<file path="src/rtl/mcc_pkg.sv">
// Shared types and constants for the multicycle controller: FSM state encoding,
// the all-zero halt opcode and the sequential PC step.
package mcc_pkg;

    typedef enum logic [2:0] {
        IDLE,
        FETCH,
        DECODE,
        EXEC,
        WB,
        HALT
    } state_t;

    localparam logic [31:0] HALT_INSTR = 32'h0000_0000;
    localparam int unsigned PC_INCR    = 4;

endpackage

</file>
<file path="src/rtl/multicycle_ctrl_pc_reg.sv">
// Program counter register with next-PC select (PC+4 or PC+imm).
// Latency: loads on the clock edge after load=1. Backpressure: none, holds while load=0.
// Sums wrap modulo 2^WIDTH.
module pc_reg
    import mcc_pkg::*;
#(
    parameter int               WIDTH    = 32,
    parameter logic [WIDTH-1:0] RESET_PC = 32'h0000_0000
) (
    input  logic             clk,
    input  logic             rst_n,
    input  logic             load,
    input  logic             sel_imm,
    input  logic [WIDTH-1:0] imm,
    output logic [WIDTH-1:0] pc
);

    logic [WIDTH-1:0] pc_next;

    always_comb begin
        pc_next = sel_imm ? (pc + imm) : (pc + WIDTH'(PC_INCR));
    end

    always_ff @(posedge clk or negedge rst_n) begin
        if (!rst_n) begin
            pc <= RESET_PC;
        end else if (load) begin
            pc <= pc_next;
        end
    end

endmodule

</file>
<file path="src/rtl/multicycle_ctrl.sv">
// Multicycle fetch/decode/exec/writeback sequencer; an all-zero fetched word halts until reset.
// Latency: 4 cycles per instruction from the imem_ack cycle. Backpressure: waits in FETCH with imem_req high until imem_ack.
// Optional MCC_PERF_CNT_EN adds an instret retired-instruction counter output.
module multicycle_ctrl
    import mcc_pkg::*;
#(
    parameter int               WIDTH    = 32,
    parameter logic [WIDTH-1:0] RESET_PC = 32'h0000_0000
) (
    input  logic             clk,
    input  logic             rst_n,
    input  logic             run,
    output logic [WIDTH-1:0] PC,
    output logic             imem_req,
    input  logic             imem_ack,
    input  logic [WIDTH-1:0] RD,
    output logic [WIDTH-1:0] instr,
    input  logic             RegWrite,
    input  logic             PCsrc,
    input  logic [WIDTH-1:0] ImmOp,
    output logic             reg_we,
    output logic             halted
`ifdef MCC_PERF_CNT_EN
    ,
    output logic [WIDTH-1:0] instret
`endif
);

    state_t           state_q, state_d;
    logic             ir_load, imm_load, pc_load;
    logic [WIDTH-1:0] imm_q;

    always_ff @(posedge clk or negedge rst_n) begin
        if (!rst_n) begin
            state_q <= IDLE;
        end else begin
            state_q <= state_d;
        end
    end

    always_comb begin
        state_d  = state_q;
        imem_req = 1'b0;
        reg_we   = 1'b0;
        halted   = 1'b0;
        ir_load  = 1'b0;
        imm_load = 1'b0;
        pc_load  = 1'b0;
        case (state_q)
            IDLE: begin
                if (run) state_d = FETCH;
            end
            FETCH: begin
                imem_req = 1'b1;
                if (imem_ack) begin
                    // A halt word is never loaded into the IR.
                    if (RD == WIDTH'(HALT_INSTR)) begin
                        state_d = HALT;
                    end else begin
                        ir_load = 1'b1;
                        state_d = DECODE;
                    end
                end
            end
            DECODE: begin
                imm_load = 1'b1;
                state_d  = EXEC;
            end
            EXEC: begin
                state_d = WB;
            end
            WB: begin
                reg_we  = RegWrite;
                pc_load = 1'b1;
                state_d = run ? FETCH : IDLE;
            end
            HALT: begin
                halted = 1'b1;
            end
            default: begin
                state_d = IDLE;
            end
        endcase
    end

    always_ff @(posedge clk or negedge rst_n) begin
        if (!rst_n) begin
            instr <= '0;
            imm_q <= '0;
        end else begin
            if (ir_load)  instr <= RD;
            if (imm_load) imm_q <= ImmOp;
        end
    end

    pc_reg #(
        .WIDTH    (WIDTH),
        .RESET_PC (RESET_PC)
    ) u_pc_reg (
        .clk     (clk),
        .rst_n   (rst_n),
        .load    (pc_load),
        .sel_imm (PCsrc),
        .imm     (imm_q),
        .pc      (PC)
    );

`ifdef MCC_PERF_CNT_EN
    always_ff @(posedge clk or negedge rst_n) begin
        if (!rst_n) begin
            instret <= '0;
        end else if (state_q == WB) begin
            instret <= instret + 1'b1;
        end
    end
`endif

endmodule

</file>
<file path="config.mk">
export PLATFORM = ihp-sg13g2
export DESIGN_NAME = multicycle_ctrl
export DESIGN_NICKNAME = d
export VERILOG_FILES = /design/src/rtl/mcc_pkg.sv /design/src/rtl/multicycle_ctrl_pc_reg.sv /design/src/rtl/multicycle_ctrl.sv
export SDC_FILE = /design/constraint.sdc
export NUM_CORES = 1
export LEC_CHECK = 0
export ABC_AREA = 1
export BUFFER_PORTS_ARGS = -buffer_cell sg13g2_buf_2
export CAP_MARGIN = 20
export CORE_ASPECT_RATIO = 1.25
export CORE_MARGIN = 18
export CORE_UTILIZATION = 35
export DETAILED_ROUTE_END_ITERATION = 10
export GPL_ROUTABILITY_DRIVEN = 0
export HOLD_SLACK_MARGIN = 0.05
export MAX_ROUTING_LAYER = Metal4
export SLEW_MARGIN = 25
export SYNTH_ARGS = -nofsm -noshare
export SYNTH_HDL_FRONTEND = slang
export SYNTH_SLANG_ARGS = --single-unit
</file>
<file path="constraint.sdc">
create_clock -name clk -period 4 [get_ports clk]
set_input_delay 0.4 -clock clk [delete_from_list [all_inputs] [get_ports clk]]
set_output_delay 0.4 -clock clk [all_outputs]
set_load 0.05 [all_outputs]
</file>
# ---- Word-level counts from Yosys, hierarchy flattened
# Index checks and enable logic that the tools add are counted.
# Widths: inputs -> output; s select.
dict set report word_totals {
  in_bits 70
  output_inout_bits 67
  ff_bits 99
  elab_cells 31
}
dict set report classes {
  add_sub_neg 2
  reduce_logical 3
  n_eq_ne 7
  muxes 14
  bitwise 1
}
# cell n
set ops {}
lappend ops {{$add 32x3->32 const B} 1}
lappend ops {{$add 32x32->32} 1}
lappend ops {{$logic_not 32->1} 1}
lappend ops {{$mux 32} 1}
lappend ops {{$pmux 3 s6} 1}
lappend ops {{$mux 1} 9}
lappend ops {{$mux 3} 3}
lappend ops {{$eq 3x2->1 const B} 2}
lappend ops {{$eq 3x3->1 const B} 2}
lappend ops {{$ne 2x2->1 const B} 2}
lappend ops {{$eq 3x1->1 const B} 1}
lappend ops {{$logic_not 3->1} 1}
lappend ops {{$reduce_and 3->1} 1}
lappend ops {{$not 1->1} 1}

# ---- Depth between registers and ports, before layout
# Gate-level depths: netlist (run 1).
dict set report depth {
  word_depth 4
  ltp_mapped 39
  depth_no_buf 39
}

# ---- Cells and area by module
# A second synthesis (run 1) with hierarchy kept.
dict set report unflattened {
  cells_unflattened 798
  hier_area_um2 11219.2
}
# module area_each_um2 instances cells_per_inst seq_area_each_um2
set modules_own_cells {}
lappend modules_own_cells {pc_reg 5710.7 1 533 1567.6}
lappend modules_own_cells {multicycle_ctrl 5508.5 1 265 3282.2}

# ---- Worst setup path after synthesis (run 1)
# Ideal clock, no wire load.
dict set report synth_path {
  path_kind {register -> register}
  start {reg u_pc_reg.pc[3]}
  end {reg u_pc_reg.pc[31]}
  path_stages_with_launch 40
  setup_ns 0.120
  setup_slack_ns 1.056
  synth_period_minus_slack_ns 2.944
  t_arrival_ns 2.824
  path_buffers 0
  required_time_ns 3.880
  cell_sequence {dfrbpq_1 -> nand2_2 -> nor2_2 -> inv_2 -> nor2_2 -> inv_2 -> nor2_2 -> nand2_2 -> nor2_2 -> nand2_2 -> nor2_2 -> inv_2 -> nor2_2 -> inv_2 -> nor2_2 -> inv_2 -> nor2_2 -> inv_2 -> [... 4 more ...] -> nor3_2 -> inv_2 -> nor2_2 -> inv_2 -> nor2_2 -> nand4_1 -> nor2_2 -> nand3_1 -> nor2_2 -> inv_2 -> nor2_2 -> nand2_2 -> inv_2 -> and3_2 -> xnor2_1 -> a21oi_1 -> nand2_1 -> nand2_1}
}
dict set report synth_between {
  elab_chain_len 2
  elab_cells_between_ends 3
  cone_classes {2 x add/sub; 1 x mux}
}
# item line
set synth_lines {}
lappend synth_lines {{start, declared} multicycle_ctrl_pc_reg.sv:15} ;# output logic [WIDTH-1:0] pc
lappend synth_lines {{start signal, assigned} multicycle_ctrl_pc_reg.sv:28} ;# pc <= pc_next;
lappend synth_lines {{$add 32x3->32 / $add 32x32->32 (equally long branches)} multicycle_ctrl_pc_reg.sv:21} ;# pc_next = sel_imm ? (pc + imm) : (pc + WIDTH'(PC_INCR));
lappend synth_lines {{$mux 32 *} multicycle_ctrl_pc_reg.sv:21}
# Every way passes the cells marked *; elsewhere a longest branch is shown, timed or not.
# A chain may end at the register's enable or synchronous reset.

# ---- Worst setup path after layout (run 1)
dict set report layout_path {
  start {reg u_pc_reg.pc[2]}
  end {reg u_pc_reg.pc[31]}
}
# Same word-level chain as after synthesis.

==> flow_summary.toml, run 1 <==
[floorplanning]
die_y_um = 231.7
num_io_pins = 137
die_w_um = 192.6
start_util_pct = 35.66
core_um2 = 30070
die-area_um2 = 44610
nWellTaps = 0
rows = 51

[timing]
tightest_slew_ps = 331.7
setup_viol = 0
rsz0062_at_grt = "false"
max-slew-margin-rel_pct = 86.77
timing.fmax_mhz = 320.0
hold_viol = 0
finalCriticalPeriod_ps = 3125
fin_skew_ps = 4.759
postLayoutSetupSlackWorst_ps = 874.8
tns_ps = 0
finalCritPeriodShare_pct = 78.13
drv_fanout = 1
slew_viol_final = 0

[drt]
vias = 5523
drt_iter0_markers = 232
ant_nets = 0
wl_per_cell_um = 22.86
vias_per_cell = 5.665
routed_wl_um = 22290
first_pass_iters = 4
drc = 0

[critical_path]
rr_worst_depth = 39
cp.depth = 39
endpoint_kind = "flop"
endpoint = "u_pc_reg.pc[31]"
timing.rr.start = "u_pc_reg.pc[2]"
worst-setup-path-type = "reg2reg"
required_ps = 4180
cpPeakStageDelay_ps = 250
path_delay_family = "simple AND/OR/NAND/NOR gates"
crit_start = "u_pc_reg.pc[2]"
worst-path-max-fanout = 6
slowest_stage = "dfrbpq_1"
cp_num_buf_inv = 12
start_kind = "flop"
crit_arrival_ps = 3310
crit_top_cell = "nor2_2"
r2r_setup_slack_ps = 870
rr_endpoint = "u_pc_reg.pc[31]"

[global_route]
gr-total-overflow = 0
antenna_found_initial = 0
track_usage_pct = 9.329
grt_pass1_vias = 5492
grt_first_pass_wirelength_um = 34930
grt_max_degree = 17

[cts]
cts_resized = 0
cts_num_sinks = 99
cts_buffers = 17
hold_buffers = 0
h-tree-depth = 4
cts_buffer_depth = 2
cts_root_buffer = "buf_8"
tritoncts = "done"
postCtsSetupBuffers = 0
clkTransAtPathRegs_ps = 30
clkLatencyLatePin_ps = 300

[placement]
portBuffers = 136
dp_hpwl_um = 18300
place_worst_setup_slack_ps = 919.5
placed_area_um2 = 12110

[layout]
finalInstanceArea_um2 = 12930
n_antenna_cell = 0
layout.nets = 1034
drive_gt1_share_pct = 19.59
area_delta_synth_final_pct = 20.54

[power_and_ir_drop]
p_sw_share_pct = 37.47
power-per-cell-area_nw_per_um2 = 427.4
seqPwrFrac_pct = 40.5
leakage_nw = 1139
power_switching_mw = 2.070
p_total_mw = 5.525
combPwrFrac_pct = 43.0
ir_drop_uv = 6501
p_clk_share_pct = 16.5
p_int_mw = 3.453

[synth]
synth_cell_types = 27
synthesis.nets = 858
ys_ff_latch = 99
netlist_instances = 788
ys_seq_area_share_pct = 45.23
yosys_warnings = 1
netlist_area_um2 = 10720
syn_avg_cell_area_um2 = 13.61

[status]
status = "complete, but fails checks"
violations = "max-fanout violations"

[worst_hold_path]
hold_class = "in2reg"

[flow_run]
cap_violations = 0
[area by class of cell]
| cell class | instances | area [um^2] |
|---|---|---|
| Clock buffer | 17 | 749.3 |
| Clock inverter | 13 | 70.76 |
| Fill cell | 1901 | 17150 |
| Inverter | 139 | 778.4 |
| Multi-Input combinational cell | 524 | 4901 |
| Sequential cell | 99 | 4850 |
| Timing Repair Buffer | 183 | 1577 |
[through the flow]
step | hold WS [ps] | cells | utilization, %
after CTS | 254.0 | 975 | 42.98
final | 276.5 | 975 | 42.98
after global placement | 280.0 | 945 | 40.25
after global routing | 251.1 | 975 | 42.98
after floorplan | 278.9 | 788 | -
after detailed placement | 282.5 | 945 | 40.25
[worst min-delay path, stage by stage]
cell	delay, ps
buf_2	50
nor2_1	30
a21oi_1	30
[Yosys cell counts, drive strengths merged]
library cell	count	share of area, %
o21ai	26	2.2
xor2	2	0.27
nand2	166	11
a21oi	95	8.1
nor4	7	0.71
mux2	29	4.9
buf	26	1.8
nor3	5	0.49
a22oi	26	2.6
nand3	36	3.0
and2	3	0.25
or2	1	0.085
nand4	6	0.61
xnor2	11	1.5
and3	1	0.12
nor2	71	5.3
nand2b	12	1.0
nand3b	21	2.5
dfrbpq	99	45
inv	139	7.3
nor2b	6	0.51
[kinds of logic after synthesis]
| kind of cell | count (synthesis) | share of synthesized area, % |
|---|---|---|
| AO/OA/AOI/OAI | 147 | 12.92 |
| XOR/XNOR | 13 | 1.760 |
| buffers and inverters | 165 | 9.070 |
| flip-flops | 99 | 45.23 |
| multiplexers | 29 | 4.907 |
| AND/OR/NAND/NOR | 335 | 26.11 |
[worst min-delay path by stage]
stage                endpoint  startpoint  cells past startpoint  slack, ps
global placement     instr[6]    instr[6]                      2        280
global route        imm_q[14]   ImmOp[14]                      3        250
detailed placement  instr[23]   instr[23]                      2        280
CTS                 instr[17]      RD[17]                      3        250
finish              imm_q[22]   ImmOp[22]                      3        280
floorplan            imm_q[1]    imm_q[1]                      2        280
[cell usage in the layout, fill, tap and decap left out, drive strengths merged, types with 6 or more instances in the layout]
cell type	synthesis	final
nand4	6	6
buf	26	200
dfrbpq	99	99
mux2	29	29
nand2	166	166
xnor2	11	11
a22oi	26	26
a21oi	95	95
nand2b	12	12
nor4	7	7
o21ai	26	26
nand3b	21	21
nor2b	6	6
inv	139	152
nor2	71	71
nand3	36	36
[per-layer routing]
metal	vias up	wire length, um	track usage (%)
Metal2	2463	11560	16.63
Metal3	81	10260	10.95
Metal5	-	0	-
Metal1	2979	-	-
Metal4	0	469	0
[power groups by stage]
stage	Combinational [mW]	Clock [mW]	Sequential [mW]
5_1_grt	2.61	0.978	2.29
4_1_cts	2.39	0.938	2.25
6_report	2.37	0.913	2.24
2_1_floorplan	1.32	0	2.69
3_3_place_gp	2.36	0	2.26
3_5_place_dp	2.38	0	2.26
Power figures use the tool's default switching activity.
==> run 2, diff against run 1 <==
==> constraint.sdc (replaced) <==
create_clock -name clk -period 2.6 [get_ports clk]
set_input_delay 0.26 -clock clk [delete_from_list [all_inputs] [get_ports clk]]
set_output_delay 0.26 -clock clk [all_outputs]
set_load 0.05 [all_outputs]
==> run 2 against run 1 <==
Compared with the run above:
- the flow finishes with violations (max-fanout violations, negative setup slack)
- wire length up 30%
- flip-flop and latch count unchanged
- critical path depth up 2
- sequential power up 54%
- utilization up 7.9 points
- worst setup slack worse by 1600 ps
- non-clock buffer count up 301
- largest power group unchanged
- highest routed layer unchanged
==> flow_summary.toml, run 2 (synthesized netlist as in run 1, its figures left out) <==
[layout]
area_delta_synth_final_pct = 42.57
layout.nets = 1335
final_util_pct = 50.84
drive_gt1_share_pct = 18.94
layout_commonest_cell = "buf_1"
nFillCells = 1787
layoutNonFillerInstCount = 1278
layout_common_cells = "buf_1, buf_2, nand2_1"
n_antenna_cell = 0
finalInstanceArea_um2 = 15290

[floorplanning]
rows = 51
num_io_pins = 137
nWellTaps = 0
die-area_um2 = 44610
die_y_um = 231.7
die_w_um = 192.6
core_um2 = 30070
start_util_pct = 35.66

[placement]
portBuffers = 136
placed_area_um2 = 12770
dp_hpwl_um = 18430
place_inst = 1035

[timing]
fin_skew_ps = 9.889
timing.fmax_mhz = 300.2
setup_viol = 15
hold_viol = 0
postLayoutSetupSlackWorst_ps = -730.9
slew_viol_final = 0
tns_ps = -5337
rsz0062_at_grt = "true"
tightest_slew_ps = 323.5
max-slew-margin-rel_pct = 87.10
drv_fanout = 1
finalCritPeriodShare_pct = 128.1
finalCriticalPeriod_ps = 3331

[flow_run]
cap_violations = 0

[drt]
drt_iter0_markers = 417
ant_nets = 0
routed-wl-metal4_um = 2330
drc = 0
wl_per_cell_um = 22.69
dr_wl_metal3_um = 12300
routed_wl_um = 29000
vias = 6939
first_pass_iters = 5
wl_metal2_um = 14370
vias_per_cell = 5.430

[cts]
clkTransAtPathRegs_ps = 30
cts_buffer_depth = 2
hold_buffers = 0
cts_root_buffer = "buf_8"
tritoncts = "done"
cts_buffers = 17
clkLatencyLatePin_ps = 300
h-tree-depth = 4
cts_num_sinks = 99

[critical_path]
worst-path-max-fanout = 2
slowest_stage = "dfrbpq_2"
cpPeakStageDelay_ps = 190
crit_top_cell = "buf_1"
endpoint_kind = "flop"
worst-setup-path-type = "reg2reg"
start_kind = "flop"
required_ps = 2780
crit_arrival_ps = 3510

[status]
violations = "max-fanout violations, negative setup slack"
status = "complete, but fails checks"

[power_and_ir_drop]
ir_drop_uv = 15260
power-per-cell-area_nw_per_um2 = 675.7
p_total_mw = 10.33
leakage_nw = 1012

[global_route]
gr-total-overflow = 0
grt_first_pass_wirelength_um = 45300
grt_pass1_vias = 7039
antenna_found_initial = 0
grt_max_degree = 17
track_usage_pct = 12.14

[worst_hold_path]
hold_class = "in2reg"
## run 2: cell types whose count changed in the layout (fill, tap and decap cells not counted), sizes merged
cell | before | now
buf | 200 | 503
## run 2: final timing paths
path	from	endpoint	slack, ps	depth (start not counted)
worst min-delay path	ImmOp[23]	imm_q[23]	130	3
worst max register to register	imm_q[0]	u_pc_reg.pc[0]	-730	41
worst max-delay path	imm_q[0]	u_pc_reg.pc[0]	-730	41
worst min register to register	instr[20]	instr[20]	290	2
max in group asynchronous	rst_n	instr[5]	1680	4
min in group asynchronous	rst_n	imm_q[27]	220	1
## run 2: repair_timing
item | CTS | global route
gates resized for setup | 20 | 26
pin swaps | 15 | 22
gates cloned | 0 | 0
endpoints found under the setup margin | 7 | 19
setup buffers | 238 | 68
## run 2: routing by layer
layer,part of all wire (%),track usage [%]
Metal3,42,13.27
Metal5,0,-
Metal4,8.0,2.144
Metal2,50,20.72
## run 2: through the flow
step | setup slack [ps] | hold WS, ps
4_1_cts | -162.6 | 101.1
3_5_place_dp | -251.9 | 284.2
2_1_floorplan | -233.6 | 278.9
3_3_place_gp | -201.1 | 282.6
6_report | -730.9 | 130.9
5_1_grt | -969.9 | 93.32
## run 2: worst max-delay path, delay by kind of cell, from the launching register on
family | cells | cell delay [ps]
xor+xnor | 1 | 100
buf+inv | 39 | 2830
flops | 1 | 190
simple gates | 1 | 50
## run 2: report_power, final
part / switching (mW) / total [mW] / internal, mW
combinational: 3.16 / 5.44 / 2.28
clock: 0.483 / 1.43 / 0.945
sequential: 0.371 / 3.46 / 3.09
total: 4.01 / 10.3 / 6.32
## run 2: cell type report
| cell class | count | area, um^2 | area share [%] |
|---|---|---|---|
| clock buffers | 19 | 763.9 | 4.996 |
| repair buffers | 484 | 3796 | 24.83 |
| flip-flops and latches | 99 | 4868 | 31.84 |
| inverters | 139 | 787.5 | 5.151 |
| clock inverters | 13 | 70.76 | 0.4629 |
| multi-input cells | 524 | 5002 | 32.72 |
==> run 3, diff against run 2 <==
--- a/config.mk
+++ b/config.mk
@@ -11,10 +11,12 @@
 export CORE_ASPECT_RATIO = 1.25
 export CORE_MARGIN = 18
 export CORE_UTILIZATION = 35
+export CTS_BUF_LIST = sg13g2_buf_4
 export DETAILED_ROUTE_END_ITERATION = 10
 export GPL_ROUTABILITY_DRIVEN = 0
 export HOLD_SLACK_MARGIN = 0.05
 export MAX_ROUTING_LAYER = Metal4
+export SKIP_CTS_REPAIR_TIMING = 1
 export SLEW_MARGIN = 25
 export SYNTH_ARGS = -nofsm -noshare
 export SYNTH_HDL_FRONTEND = slang
==> run 3 against run 2 <==
Compared with the run above:
- the flow still finishes with violations (max-fanout violations, negative setup slack)
- wire length decreased by 22%
- utilization decreased by 6.6 points
- largest cell class unchanged
- worst setup slack improved by 440 ps
- count of clock-buffer cells in the layout decreased by 2
- first-iteration DRC count decreased by 36%
- highest routed layer unchanged
- largest power group unchanged
- sequential share of layout area increased by 4.7 points
- worst hold slack got worse by 11 ps
==> flow_summary.toml, run 3 (synthesized netlist as in run 1, its figures left out) <==
[timing]
hold_viol = 0
setup_viol = 7
postLayoutSetupSlackWorst_ps = -290.8
max-slew-margin-rel_pct = 88.57
finalCriticalPeriod_ps = 2891
finalCritPeriodShare_pct = 111.2
rsz0062_at_grt = "true"
tightest_slew_ps = 286.7
slew_viol_final = 0
drv_fanout = 1
fin_skew_ps = 6.756
tns_ps = -1523
timing.fmax_mhz = 345.9

[layout]
nFillCells = 1931
layoutNonFillerInstCount = 1083
finalInstanceArea_um2 = 13310
final_util_pct = 44.25
register_area_um2 = 4864
n_antenna_cell = 0
layout_common_cells = "buf_1, nand2_1, buf_2"
drive_gt1_share_pct = 20.78
layout.nets = 1140
multiInputGateArea_um2 = 4979
layout_commonest_cell = "buf_1"
area_delta_synth_final_pct = 24.09

[critical_path]
cpPeakStageDelay_ps = 210
r2r_setup_slack_ps = -290
worst-setup-path-type = "reg2reg"
path_delay_family = "simple AND/OR/NAND/NOR gates"
slowest_stage = "dfrbpq_2"
cp.depth = 41
required_ps = 2800
worst-path-max-fanout = 5
start_kind = "flop"
crit_arrival_ps = 3100
endpoint_kind = "flop"
rr_endpoint = "u_pc_reg.pc[31]"
rr_worst_depth = 41
cp_num_buf_inv = 14
timing.rr.start = "u_pc_reg.pc[3]"
crit_top_cell = "nor2_2"

[cts]
cts_num_sinks = 99
tritoncts = "done"
h-tree-depth = 4
cts_root_buffer = "buf_4"
cts_buffer_depth = 2
clkLatencyLatePin_ps = 310
cts_buffers = 17
clkTransAtPathRegs_ps = 60

[global_route]
gr-total-overflow = 0
grt_max_degree = 17
grt_first_pass_wirelength_um = 35210
antenna_found_initial = 0
track_usage_pct = 9.365
grt_pass1_vias = 5716

[floorplanning]
num_io_pins = 137
die_w_um = 192.6
die-area_um2 = 44610
nWellTaps = 0
start_util_pct = 35.66
die_y_um = 231.7
core_um2 = 30070
rows = 51

[drt]
drt_iter0_markers = 265
vias_per_cell = 5.280
drc = 0
ant_nets = 0
routed_wl_um = 22760
vias = 5718
first_pass_iters = 4
wl_per_cell_um = 21.02

[power_and_ir_drop]
leakage_nw = 1097
p_sw_share_pct = 39.67
seqPwrFrac_pct = 41.7
power_switching_mw = 3.262
power-per-cell-area_nw_per_um2 = 617.9
p_clk_share_pct = 7.5
p_int_mw = 4.960
p_total_mw = 8.222
combPwrFrac_pct = 50.9
ir_drop_uv = 32050

[placement]
dp_hpwl_um = 18430
portBuffers = 136
place_inst = 1035
placed_area_um2 = 12770

[worst_hold_path]
hold-path-cell-count = 3
hold_path_end = "imm_q[23]"
hp-start = "ImmOp[23]"
hold_class = "in2reg"

[status]
status = "complete, but fails checks"
violations = "max-fanout violations, negative setup slack"

[flow_run]
cap_violations = 0
==> run 3: changes by cell type in the layout (fill, tap and decap cells not counted), moves of 2 or more <==
cell      delta
buf_1      -190
buf_4       +17
buf_16      -16
buf_2        -6
inv_1        +5
inv_2        -3
buf_8        -2
dfrbpq_1     +2
dfrbpq_2     -2
nor2_1       +2
nor2_2       -2
==> run 3: final cells by class <==
class / instances / share of cell area, %
clock buffers: 17 / 1.854
clock inverters: 15 / 0.6136
inverters: 139 / 5.877
multi-input cells: 524 / 37.41
flip-flops and latches: 99 / 36.56
repair buffers: 289 / 17.68
==> run 3: worst max-delay path by stage <==
stage                         from               to  slack, ps
CTS                 u_pc_reg.pc[2]  u_pc_reg.pc[30]       -270
detailed placement  u_pc_reg.pc[2]  u_pc_reg.pc[30]       -250
global placement    u_pc_reg.pc[2]  u_pc_reg.pc[30]       -200
floorplan           u_pc_reg.pc[3]  u_pc_reg.pc[31]       -230
global route        u_pc_reg.pc[2]  u_pc_reg.pc[30]       -670
finish              u_pc_reg.pc[3]  u_pc_reg.pc[31]       -290
==> run 3: routing by layer <==
metal | global-route usage [%] | wire length [um] | up-vias
Metal5 | - | 0 | -
Metal4 | 0.1169 | 447 | 0
Metal3 | 11.52 | 10630 | 64
Metal2 | 15.93 | 11680 | 2465
Metal1 | - | - | 3189
==> run 3: power by group through the flow <==
stage	clock, mW	sequential [mW]	combinational (mW)
final	0.614	3.43	4.18
after global routing	0.700	3.51	4.61
after CTS	0.638	3.44	4.01
after detailed placement	0	3.46	4.00
after global placement	0	3.46	3.95
after floorplan	0	4.15	2.03
==> run 3: worst min-delay path: stages <==
cell	delay [ps]
buf_2	60
nor2_1	60
a21oi_1	30
==> run 3: per-stage QoR <==
stage	worst slack (ps)	hold slack, ps
global placement	-201.1	282.6
floorplan	-233.6	278.9
finish	-290.8	119.9
detailed placement	-251.9	284.2
global route	-673.1	71.67
CTS	-273.9	97.01
